--- src/rtl/bcd_operand_entry.sv ---
// Keypad-style BCD operand entry: debounced buttons, 3-digit collection, serial BCD-to-binary.
// Optional ENTRY_SAT_EN: overflow saturates operand to 255 and still strobes op_valid.
module bcd_operand_entry #(
  parameter int DEBOUNCE_CYCLES = 50000
) (
  input  logic        clk,
  input  logic        rst_n,
  input  logic [3:0]  digit_in,
  input  logic        btn_push,
  input  logic        btn_enter,
  input  logic        btn_clear,
  output logic [7:0]  operand,
  output logic        op_valid,
  output logic        busy,
  output logic        err,
  output logic [11:0] digits,
  output logic [1:0]  ndig
);

  localparam int CW = $clog2(DEBOUNCE_CYCLES + 1);
  localparam logic [CW-1:0] CNT_LAST = CW'(DEBOUNCE_CYCLES - 1);

  typedef enum logic [1:0] {
    ENTRY,
    CONVERT,
    DONE
  } state_t;

  logic [2:0]    raw;
  logic [2:0]    stable;
  logic [2:0]    ev;
  logic [CW-1:0] cnt [3];
  logic          ev_push;
  logic          ev_enter;
  logic          ev_clear;

  assign raw      = {btn_clear, btn_enter, btn_push};
  assign ev_push  = ev[0];
  assign ev_enter = ev[1];
  assign ev_clear = ev[2];

  // ev is registered in the same edge that flips stable 0->1
  always_ff @(posedge clk or negedge rst_n) begin
    if (!rst_n) begin
      stable <= '0;
      ev     <= '0;
      for (int i = 0; i < 3; i++) cnt[i] <= '0;
    end else begin
      for (int i = 0; i < 3; i++) begin
        ev[i] <= 1'b0;
        if (raw[i] == stable[i]) begin
          cnt[i] <= '0;
        end else if (cnt[i] == CNT_LAST) begin
          cnt[i]    <= '0;
          stable[i] <= raw[i];
          ev[i]     <= raw[i];
        end else begin
          cnt[i] <= cnt[i] + 1'b1;
        end
      end
    end
  end

  state_t      state;
  state_t      state_n;
  logic [9:0]  acc;
  logic [9:0]  acc_n;
  logic [9:0]  acc_step;
  logic [1:0]  k;
  logic [1:0]  k_n;
  logic [3:0]  slot;
  logic [11:0] digits_n;
  logic [1:0]  ndig_n;
  logic [7:0]  operand_n;
  logic        op_valid_n;
  logic        err_n;

  always_comb begin
    slot = 4'd0;
    unique case (k)
      2'd0:    slot = digits[11:8];
      2'd1:    slot = digits[7:4];
      2'd2:    slot = digits[3:0];
      default: slot = 4'd0;
    endcase
  end

  // acc <= 99 before the last step, so 10 bits never wrap
  assign acc_step = acc * 10'd10 + {6'd0, slot};

  always_comb begin
    state_n    = state;
    digits_n   = digits;
    ndig_n     = ndig;
    acc_n      = acc;
    k_n        = k;
    operand_n  = operand;
    op_valid_n = 1'b0;
    err_n      = err;
    unique case (state)
      ENTRY: begin
        if (ev_clear) begin
          digits_n = '0;
          ndig_n   = '0;
          err_n    = 1'b0;
        end else if (ev_enter) begin
          acc_n   = '0;
          k_n     = '0;
          state_n = CONVERT;
        end else if (ev_push && digit_in <= 4'd9 && ndig != 2'd3) begin
          digits_n = {digits[7:0], digit_in};
          ndig_n   = ndig + 2'd1;
        end
      end
      CONVERT: begin
        if (ev_clear) begin
          state_n  = ENTRY;
          digits_n = '0;
          ndig_n   = '0;
          acc_n    = '0;
          k_n      = '0;
        end else begin
          acc_n = acc_step;
          k_n   = k + 2'd1;
          if (k == 2'd2) begin
            k_n     = '0;
            state_n = DONE;
            if (acc_step <= 10'd255) begin
              operand_n  = acc_step[7:0];
              op_valid_n = 1'b1;
            end else begin
              err_n = 1'b1;
`ifdef ENTRY_SAT_EN
              operand_n  = 8'd255;
              op_valid_n = 1'b1;
`endif
            end
          end
        end
      end
      DONE: begin
        state_n  = ENTRY;
        digits_n = '0;
        ndig_n   = '0;
      end
      default: state_n = ENTRY;
    endcase
  end

  always_ff @(posedge clk or negedge rst_n) begin
    if (!rst_n) begin
      state    <= ENTRY;
      digits   <= '0;
      ndig     <= '0;
      acc      <= '0;
      k        <= '0;
      operand  <= '0;
      op_valid <= 1'b0;
      err      <= 1'b0;
      busy     <= 1'b0;
    end else begin
      state    <= state_n;
      digits   <= digits_n;
      ndig     <= ndig_n;
      acc      <= acc_n;
      k        <= k_n;
      operand  <= operand_n;
      op_valid <= op_valid_n;
      err      <= err_n;
      busy     <= (state_n != ENTRY);
    end
  end

endmodule

--- config.mk ---
export PLATFORM = ihp-sg13g2
export DESIGN_NAME = bcd_operand_entry
export DESIGN_NICKNAME = d
export VERILOG_FILES = /design/src/rtl/bcd_operand_entry.sv
export SDC_FILE = /design/constraint.sdc
export NUM_CORES = 1
export LEC_CHECK = 0
export BUFFER_PORTS_ARGS = -buffer_cell sg13g2_buf_2
export CAP_MARGIN = 30
export CELL_PAD_IN_SITES_DETAIL_PLACEMENT = 2
export CELL_PAD_IN_SITES_GLOBAL_PLACEMENT = 2
export CORE_ASPECT_RATIO = 1.5
export CORE_MARGIN = 20
export CORE_UTILIZATION = 25
export CTS_BUF_LIST = sg13g2_buf_8
export DETAILED_ROUTE_END_ITERATION = 12
export GPL_TIMING_DRIVEN = 0
export PLACE_DENSITY = 0.62
export SYNTH_ARGS = -nofsm -noshare
export SYNTH_HDL_FRONTEND = slang
export SYNTH_SLANG_ARGS = --single-unit
--- constraint.sdc ---
create_clock -name clk -period 4.79 [get_ports clk]
set_input_delay 0.479 -clock clk [delete_from_list [all_inputs] [get_ports clk]]
set_output_delay 0.479 -clock clk [all_outputs]
set_load 0.1 [all_outputs]
==> results of run 1 <==
## kinds of logic (layout without fill, tap and decap cells)
logic type,count (synthesis),count (layout),synth area share
xor+xnor,69,69,0.1189
buf+inv,47,130,0.04782
compound gates,54,54,0.06843
flops,92,92,0.5350
simple gates,197,197,0.1975
mux,15,15,0.03231
## final cells by class
type / count / area share
sequential: 92 / 0.4817
multi-input combinational: 335 / 0.3756
timing repair buffer: 62 / 0.05449
clock buffer: 17 / 0.04285
buffer: 24 / 0.02967
inverter: 23 / 0.01338
clock inverter: 4 / 0.002327
## how the worst min path moves through the flow
stage                   start       to  slack (ps)  cells past startpoint
global route          ndig[1]  ndig[1]         310                      2
global placement    stable[1]    ev[1]         280                      1
CTS                    acc[8]   acc[8]         300                      2
floorplan           stable[0]    ev[0]         260                      1
finish              stable[1]    ev[1]         290                      1
detailed placement     acc[8]   acc[8]         290                      2
## registers in the layout, indices dropped and copies added, names as in the netlist
name / cells
op_valid: 1
operand: 8
ev: 3
state: 2
stable: 3
digits: 12
cnt: 48
err: 1
k: 2
acc: 9
busy: 1
ndig: 2
## cells in the final DEF, fill, tap and decap left out, types with 14 or more instances in the layout
| cell | instances |
|---|---|
| a22oi_1 | 14 |
| buf_1 | 44 |
| buf_2 | 35 |
| buf_8 | 19 |
| dfrbpq_1 | 92 |
| inv_1 | 27 |
| mux2_1 | 15 |
| nand2_1 | 52 |
| nand3_1 | 16 |
| nor2_1 | 63 |
| o21ai_1 | 15 |
| xnor2_1 | 36 |
| xor2_1 | 33 |
## power groups by stage
stage | clock network [mW] | registers [mW] | logic (mW)
final | 0.462 | 1.14 | 0.381
after global placement | 0 | 1.15 | 0.367
after global routing | 0.501 | 1.14 | 0.419
after floorplan | 0 | 1.20 | 0.222
after CTS | 0.475 | 1.14 | 0.385
after detailed placement | 0 | 1.15 | 0.383
## layer usage
| metal | vias to the layer above | track usage | part of all wire |
|---|---|---|---|
| Metal5 | - | 0 | 0 |
| Metal4 | 0 | 0 | 0.012 |
| Metal2 | 1565 | 0.1313 | 0.61 |
| Metal3 | 21 | 0.06220 | 0.37 |
| Metal1 | 1805 | - | - |
## synthesized netlist by cell type (all sizes together)
master,number,share of area
dfrbpq,92,0.54
nor2,63,0.054
nand2,52,0.045
xnor2,36,0.062
xor2,33,0.057
buf,24,0.033
inv,23,0.015
nand3,16,0.017
mux2,15,0.032
o21ai,15,0.016
a22oi,14,0.018
a21oi,12,0.014
and2,12,0.013
nand2b,12,0.013
a21o,11,0.017
nand4,10,0.013
nor3,8,0.0086
and4,5,0.0086
nor2b,5,0.0054
and3,4,0.0060
nor4,4,0.0065
or2,4,0.0043
a221oi,2,0.0034
nand3b,2,0.0030
==> metrics.md, run 1 <==
| Metric | Value |
|---|---|
| Status | finished with violations |
| Failing checks | fanout limit |
| Metal4 WL post-DR | 200 um |
| Routed WL | 16,490 um |
| Critical Path Start | acc[4] |
| Initial Util | 0.2574 |
| Critical path depth in cells | 12 |
| Final worst slack | 2608 ps |
| DRT Pass-1 Iters | 4 |
| Non-Filler Instances | 557 |
| Crit-path max FO | 8 |
| F_max | 0.4584 GHz |
| Net Switching | 456.7 uW |
| Dpl ws | 2594 ps |
| Setup CP Type | flop to flop |
| Crit path cell chain | buf_16 > buf_1 > xor2_1 > xnor2_1 > a21o_1 > a22oi_1 > and3_1 > a221oi_1 > o21ai_1 > buf_4 > buf_1 > mux2_1 |
| Root Buffer | buf_8 |
| Comb pwr share | 0.192 |
| Util after Layout | 0.2859 |
| Synth Register Bits | 92 |
| Share of layout cells above drive strength 1 | 0.1113 |
| Sequential Area | 4507 sq um |
| Area after DPL | 8934 sq um |
| Slew headroom | 0.8933 |
| Worst r2r src | acc[4] |
| Filler cell count | 2,314 |
| Vias in the first global route | 3,799 |
| Routed wire per std cell | 29.60 um |
| Flop pwr share | 0.574 |
| CTS max path bufs | 2 |
| Fin. Hold Viols | 0 |
| Post-route cell area | 9357 sq um |
| First-pass GRT wire length | 26,200 um |
| Final Cycle Share | 0.4555 |
| Vias per cell | 6.088 |
| 1st-iter DRT viols | 128 |
| Remaining DRCs | 0 |
| Required time worst endpoint | 4900 ps |
| RSZ-0062 raised after global routing | no |
| Leakage power | 1478 nW |
| Clock Latency Late Sink | 240 ps |
| # hold bufs at CTS | 0 |
| Worst Reg-to-Reg Cells | 12 |
| Share of total power in the clock network | 0.233 |
| Cell mode on critical path | buf_1 |
| WP buf/inv | 4 |
| Worst r2r dst | operand[6] |
| Clock skew | 9.104 ps |
| Total chip power | 1.978 mW |
| Ant diodes | 0 |
| DP Cell Count | 536 |
| Placer Congestion | 0.4729 |
| CP Launch Type | flop |
| Port buffer count | 33 |
| Metal3 wire length | 6159 um |
| Final TNS setup | 0 ps |
| H-Tree Depth | 4 |
| Syn_nets | 483 |
| Ports | 34 |
| Tap cells | 0 |
| Multi-input combinational cell area | 3514 sq um |
| CTS tree | built |
| Slew Limit Fails | 0 |
| Die height | 264.8 um |
| Internal | 1.520 mW |
| Hold crit path type | flop to flop |
| Yosys warns | 1 |
| Routed Antenna Nets | 0 |
| Overflow after GRT | 0 |
| WL Metal2 | 10,130 um |
| Post-synth design cell area | 8424 sq um |
| Hold slack | 287.4 ps |
| Post-Syn Instances | 474 |
| CTS resizes | 0 |
| WP data arrival | 2290 ps |
| Top delay family on crit path | buffers and inverters |
| Synth-to-Final Area Change | 11.07% |
| Max-fanout violation count | 1 |
| Largest net degree at the start of global routing | 17 |
| Core area | 32,730 sq um |
| Via count | 3,391 |
| CP max stage cell | buf_1 |
| Power per Cell Area | 211.4 nW/um^2 |
| Crit path to | operand[6] |
| Clk slew on worst S/H paths | 30 ps |
| Total die area | 50,290 sq um |
| Min cycle time layout | 2182 ps |
| Std-Cell Rows | 58 |
| Crit end category | flop |
| Initial antenna violation count | 0 |
| Die X-Extent | 189.9 um |
| Max Cap Viol | 0 |
| Synth Area per Inst | 17.77 sq um |
| Max IR drop VDD | 0.005115 V |
| Seq/Total Area, Yosys | 0.5350 |
| Overall Global Routing Usage | 0.04627 |
| Sw Share | 0.2308 |
| Clk sink count | 92 |
| Final HPWL from detailed placement | 12,920 um |
| TritonCTS Buffers | 17 |
| Crit path largest cell delay | 240 ps |
| Post-CTS setup-driven buffer insertion count | 0 |
| Post-synthesis cell type count | 30 |
| Slew @ Worst Pin | 267.5 ps |
| Final setup viols | 0 |
| Layout net count | 564 |
| Setup slack, reg-to-reg | 2610 ps |
No activity file was read; power rests on OpenSTA's default activity.
==> inputs of run 2 (changes only) <==
- PLACE_DENSITY: 0.62 -> 0.64
- clock period: 4.79 -> 1.8 ns (I/O delays scaled with it)
==> run 2 against run 1 <==
Net effect:
- the flow still finishes with violations (fanout limit)
- first-iteration DRC count up 4.7%
- setup slack worse by 2500 ps
- utilization up 0.83 points
- critical path type unchanged
- critical endpoint is now operand[7]
- largest cell class unchanged
- largest power group unchanged
==> metrics.md, run 2 (synthesis gave the netlist of run 1 again) <==
| Metric | Value |
|---|---|
| Final TNS setup | 0 ps |
| Vias per cell | 6.101 |
| Power per Cell Area | 560.1 nW/um^2 |
| Die X-Extent | 189.9 um |
| Commonest non-fill, non-tap cell in the layout | dfrbpq_1 |
| Status | finished with violations |
| Overflow after GRT | 0 |
| DP Cell Count | 535 |
| Failing checks | fanout limit |
| F_max | 0.5805 GHz |
| Slew @ Worst Pin | 266.0 ps |
| Port buffer count | 33 |
| Routed wire per std cell | 29.52 um |
| Std-Cell Rows | 58 |
| Fin. Hold Viols | 0 |
| CTS max path bufs | 2 |
| Final Cycle Share | 0.9571 |
| Remaining DRCs | 0 |
| Crit path largest cell delay | 200 ps |
| DRT Pass-1 Iters | 4 |
| Most flops, register | cnt |
| Min cycle time layout | 1723 ps |
| Clock skew | 3.045 ps |
| Commonest non-fill, non-tap cells in the layout | dfrbpq_1 (89), nor2_1 (63), buf_1 (53) |
| Initial Util | 0.2574 |
| Hold crit path type | input port to flop |
| Util after Layout | 0.2942 |
| Leakage power | 1469 nW |
| First-pass GRT wire length | 26,400 um |
| Placer Congestion | 0.4727 |
| Routed WL | 16,970 um |
| Max IR drop VDD | 0.007545 V |
| Layout net count | 582 |
| Die height | 264.8 um |
| Ports | 34 |
| Max-fanout violation count | 1 |
| Via count | 3,508 |
| Clock Latency Late Sink | 230 ps |
| Tap cells | 0 |
| Clk sink count | 92 |
| Core area | 32,730 sq um |
| CP Launch Type | flop |
| Routed Antenna Nets | 0 |
| Non-Filler Instances | 575 |
| Max reg flops | 48 |
| Total chip power | 5.392 mW |
| Cell mode on critical path | buf_16 |
| Biggest registers after layout | cnt (48), digits (12), acc (9) |
| Metal3 wire length | 6348 um |
| Crit path cell chain | buf_8 > buf_16 > nand2b_1 > nand3b_1 > buf_1 > nand3_1 > a22oi_1 > and3_2 > a221oi_1 > o21ai_1 > buf_4 > buf_16 > mux2_1 |
| Crit end category | flop |
| CTS tree | built |
| Largest net degree at the start of global routing | 17 |
| Clk slew on worst S/H paths | 30 ps |
| Share of layout cells above drive strength 1 | 0.1409 |
| Filler cell count | 2,307 |
| RSZ-0062 raised after global routing | yes |
| Slew Limit Fails | 0 |
| Synth-to-Final Area Change | 14.28% |
| Initial antenna violation count | 0 |
| Max Cap Viol | 0 |
| WP data arrival | 1840 ps |
| # hold bufs at CTS | 0 |
| WL Metal2 | 10,510 um |
| CP max stage cell | dfrbpq_2 |
| Final HPWL from detailed placement | 12,750 um |
| Total die area | 50,290 sq um |
| Root Buffer | buf_8 |
| Overall Global Routing Usage | 0.04650 |
| Vias in the first global route | 3,905 |
| Setup CP Type | flop to flop |
| Slew headroom | 0.8939 |
| Final setup viols | 0 |
| H-Tree Depth | 4 |
| Required time worst endpoint | 1920 ps |
| Metal4 WL post-DR | 111 um |
| Ant diodes | 0 |
| Crit-path max FO | 8 |
| TritonCTS Buffers | 17 |
| 1st-iter DRT viols | 134 |
[run 2: cell types whose count changed in the layout (fill, tap and decap cells not counted), sizes merged]
cell	change
buf	+18
[run 2: cell type report]
class | count | area, sq um | share of cell area
Clock inverter | 4 | 21.77 | 0.002262
Clock buffer | 17 | 401.0 | 0.04165
Buffer | 22 | 225.0 | 0.02337
Multi-Input combinational cell | 335 | 3538 | 0.3675
Inverter | 23 | 125.2 | 0.01300
Timing Repair Buffer | 82 | 803.8 | 0.08349
Sequential cell | 92 | 4512 | 0.4687
[run 2: repair_timing]
| item | in CTS | in global routing |
|---|---|---|
| pin swaps | 11 | 14 |
| gates resized for setup | 12 | 17 |
| setup buffers | 8 | 13 |
| endpoints found under the setup margin | 10 | 11 |
[run 2: power breakdown]
group          switching, mW  total [mW]  internal [mW]
clock network          0.529        1.22          0.695
logic                  0.660        1.14          0.476
registers             0.0649        3.03           2.97
[run 2: stage by stage]
| step | cell area [sq um] | hold WS (ps) | worst slack [ps] |
|---|---|---|---|
| 6_report | 9627 | 140.8 | 77.24 |
| 5_1_grt | 9627 | 132.0 | -62.09 |
| 4_1_cts | 9451 | 128.2 | 10.87 |
| 3_5_place_dp | 8927 | 282.4 | -405.2 |
| 3_3_place_gp | 8724 | 282.3 | 64.74 |
| 2_1_floorplan | 8424 | 257.9 | 21.44 |
[run 2: worst paths after layout]
| kind | from | end | slack [ps] | cells after the start |
|---|---|---|---|---|
| worst max-delay path | acc[5] | operand[7] | 80 | 13 |
| worst min-delay path | digit_in[0] | digits[0] | 140 | 3 |
| worst max register to register | acc[5] | operand[7] | 80 | 13 |
| worst min register to register | stable[0] | ev[0] | 290 | 1 |
| max in group asynchronous | rst_n | cnt[0] | 760 | 5 |
| min in group asynchronous | rst_n | operand[3] | 470 | 3 |
[run 2: per-layer routing]
layer   track usage  share of wire  vias to the layer above
Metal5            0              0                        -
Metal1            -              -                     1846
Metal4            0         0.0065                        0
Metal3      0.06398           0.37                       20
Metal2       0.1300           0.62                     1642
[run 2: critical path: cells and delay by family, from the launching register on]
family / cells / cell delay, ps
AND/OR/NAND/NOR: 4 / 430
multiplexers: 1 / 150
AO/OA/AOI/OAI: 3 / 350
buffers and inverters: 5 / 480
flip-flops: 1 / 200
==> inputs of run 3 (changes only) <==
- CORE_UTILIZATION: 25 -> 33
- CTS_BUF_LIST: sg13g2_buf_8 -> not set
- PLACE_DENSITY: 0.64 -> 0.79
==> run 3 against run 2 <==
Net effect:
- the run ends with fanout limit, setup timing unresolved
- utilization up 10 points
- total power up 14%
- largest power group unchanged
- routed wire length up 5.1%
- fmax down 5.1%
- setup slack worse by 93 ps
==> metrics.md, run 3 (synthesis gave the netlist of run 1 again) <==
| Metric | Value |
|---|---|
| 1st-iter DRT viols | 191 |
| Net Switching | 1.376 mW |
| Internal | 4.749 mW |
| Max IR drop VDD | 0.007749 V |
| Max Cap Viol | 0 |
| Dpl ws | -429.8 ps |
| Overflow after GRT | 0 |
| Synth-to-Final Area Change | 18.09% |
| Commonest non-fill, non-tap cell in the layout | dfrbpq_1 |
| Routed WL | 17,840 um |
| Biggest registers after layout | cnt (48), digits (12), acc (9) |
| Most flops, register | cnt |
| Largest net degree at the start of global routing | 17 |
| Min cycle time layout | 1816 ps |
| Overall Global Routing Usage | 0.06132 |
| Ant diodes | 0 |
| Slew headroom | 0.8866 |
| Root Buffer | buf_8 |
| TritonCTS Buffers | 17 |
| Clk sink count | 92 |
| Via count | 3,633 |
| Setup CP Type | flop to flop |
| Vias per cell | 6.264 |
| Hold crit path type | input port to flop |
| Worst r2r src | acc[0] |
| Leakage power | 988.1 nW |
| Tap cells | 0 |
| Share of layout cells above drive strength 1 | 0.1259 |
| CP Launch Type | flop |
| DRT Pass-1 Iters | 4 |
| Fin. Hold Viols | 0 |
| Max reg flops | 48 |
| Clock skew | 3.939 ps |
| Power per Cell Area | 615.9 nW/um^2 |
| Final worst slack | -15.81 ps |
| F_max | 0.5507 GHz |
| Initial Util | 0.3359 |
| Crit-path max FO | 8 |
| Std-Cell Rows | 51 |
| Ports | 34 |
| Initial antenna violation count | 0 |
| Hold path start | btn_push |
| Final HPWL from detailed placement | 13,160 um |
| Routed wire per std cell | 30.76 um |
| Slew @ Worst Pin | 284.4 ps |
| RSZ-0062 raised after global routing | yes |
| Total die area | 40,170 sq um |
| Core area | 25,080 sq um |
| CTS tree | built |
| Worst Reg-to-Reg Cells | 12 |
| Commonest non-fill, non-tap cells in the layout | dfrbpq_1 (90), nor2_1 (63), buf_1 (62) |
| Failing checks | fanout limit, setup timing |
| Clock Latency Late Sink | 300 ps |
| Final setup viols | 8 |
| H-Tree Depth | 4 |
| CTS max path bufs | 2 |
| Setup slack, reg-to-reg | -20 ps |
| WL Metal2 | 10,910 um |
| Comb pwr share | 0.184 |
| Final Cycle Share | 1.009 |
| Slew Limit Fails | 0 |
| Non-Filler Instances | 580 |
| Placer Congestion | 0.5020 |
| Vias in the first global route | 3,802 |
| Remaining DRCs | 0 |
| Final TNS setup | -93.40 ps |
| Sw Share | 0.2247 |
| Hold slack | 67.50 ps |
| First-pass GRT wire length | 27,240 um |
| Crit end category | flop |
| Worst r2r dst | operand[7] |
| Status | finished with violations |
| Hold path depth | 3 |
| Share of total power in the clock network | 0.321 |
| Die X-Extent | 170.5 um |
| Metal3 wire length | 6677 um |
| Flop pwr share | 0.495 |
| WP data arrival | 1990 ps |
| Layout net count | 587 |
| Die height | 235.7 um |
| Max-fanout violation count | 1 |
| Total chip power | 6.127 mW |
| Routed Antenna Nets | 0 |
| Metal4 WL post-DR | 233 um |
| DP Cell Count | 535 |
| Required time worst endpoint | 1980 ps |
| # hold bufs at CTS | 0 |
| Port buffer count | 33 |
| Hold worst-path end | ev[0] |
| Clk slew on worst S/H paths | 30 ps |
-- run 3: changes by cell type in the layout (fill, tap and decap cells not counted), sizes merged --
cell | before | now
buf | 121 | 126
-- run 3: power groups by stage --
stage               clock (mW)  sequential [mW]  combinational [mW]
floorplan                    0             3.20               0.591
global placement             0             3.05               0.954
detailed placement           0             3.06                1.02
CTS                       2.01             3.03                1.08
global route              2.07             3.04                1.22
finish                    1.97             3.03                1.13
-- run 3: repair_timing --
item | in CTS | in global routing
setup buffers | 11 | 14
gates resized for setup | 10 | 10
setup endpoints to repair | 11 | 12
pin swaps | 9 | 14
-- run 3: final cells by class --
| cell class | count | area, sq um |
|---|---|---|
| inverter | 23 | 125.2 |
| sequential | 92 | 4511 |
| clock inverter | 4 | 21.77 |
| timing repair buffer | 86 | 778.4 |
| buffer | 23 | 232.2 |
| multi-input combinational | 335 | 3531 |
| clock buffer | 17 | 749.3 |
| fill | 1666 | 15130 |
-- run 3: worst max-delay path by stage --
stage                          from         end  slack, ps  depth (start not counted)
after floorplan           digits[9]  operand[0]         20                          9
after global placement       acc[4]  operand[6]         90                         10
after detailed placement     acc[4]  operand[7]       -430                         12
after CTS                    acc[4]  operand[2]          5                         13
after global routing         acc[0]  operand[2]       -100                         12
final                        acc[0]  operand[7]        -20                         12
-- run 3: layer usage --
layer   track usage  vias to the layer above  part of all wire
Metal3      0.08214                       46              0.37
Metal2       0.1740                     1731              0.61
Metal4            0                        2             0.013
Metal1            -                     1854                 -
Metal5            0                        -           0.00090
-- run 3: per-stage QoR --
stage	util	area [sq um]
detailed placement	0.3560	8927
finish	0.3967	9948
global route	0.3967	9948
floorplan	-	8424
global placement	0.3479	8724
CTS	0.3917	9821
-- run 3: worst max-delay path: stages, from the launching register on --
cell and delay [ps]:
dfrbpq_1 180, buf_1 100, buf_2 150, nand3b_1 120, buf_1 90, nand3_1 90
a22oi_1 170, and3_1 180, a221oi_1 110, o21ai_1 130, buf_4 140, buf_16 80
mux2_1 150
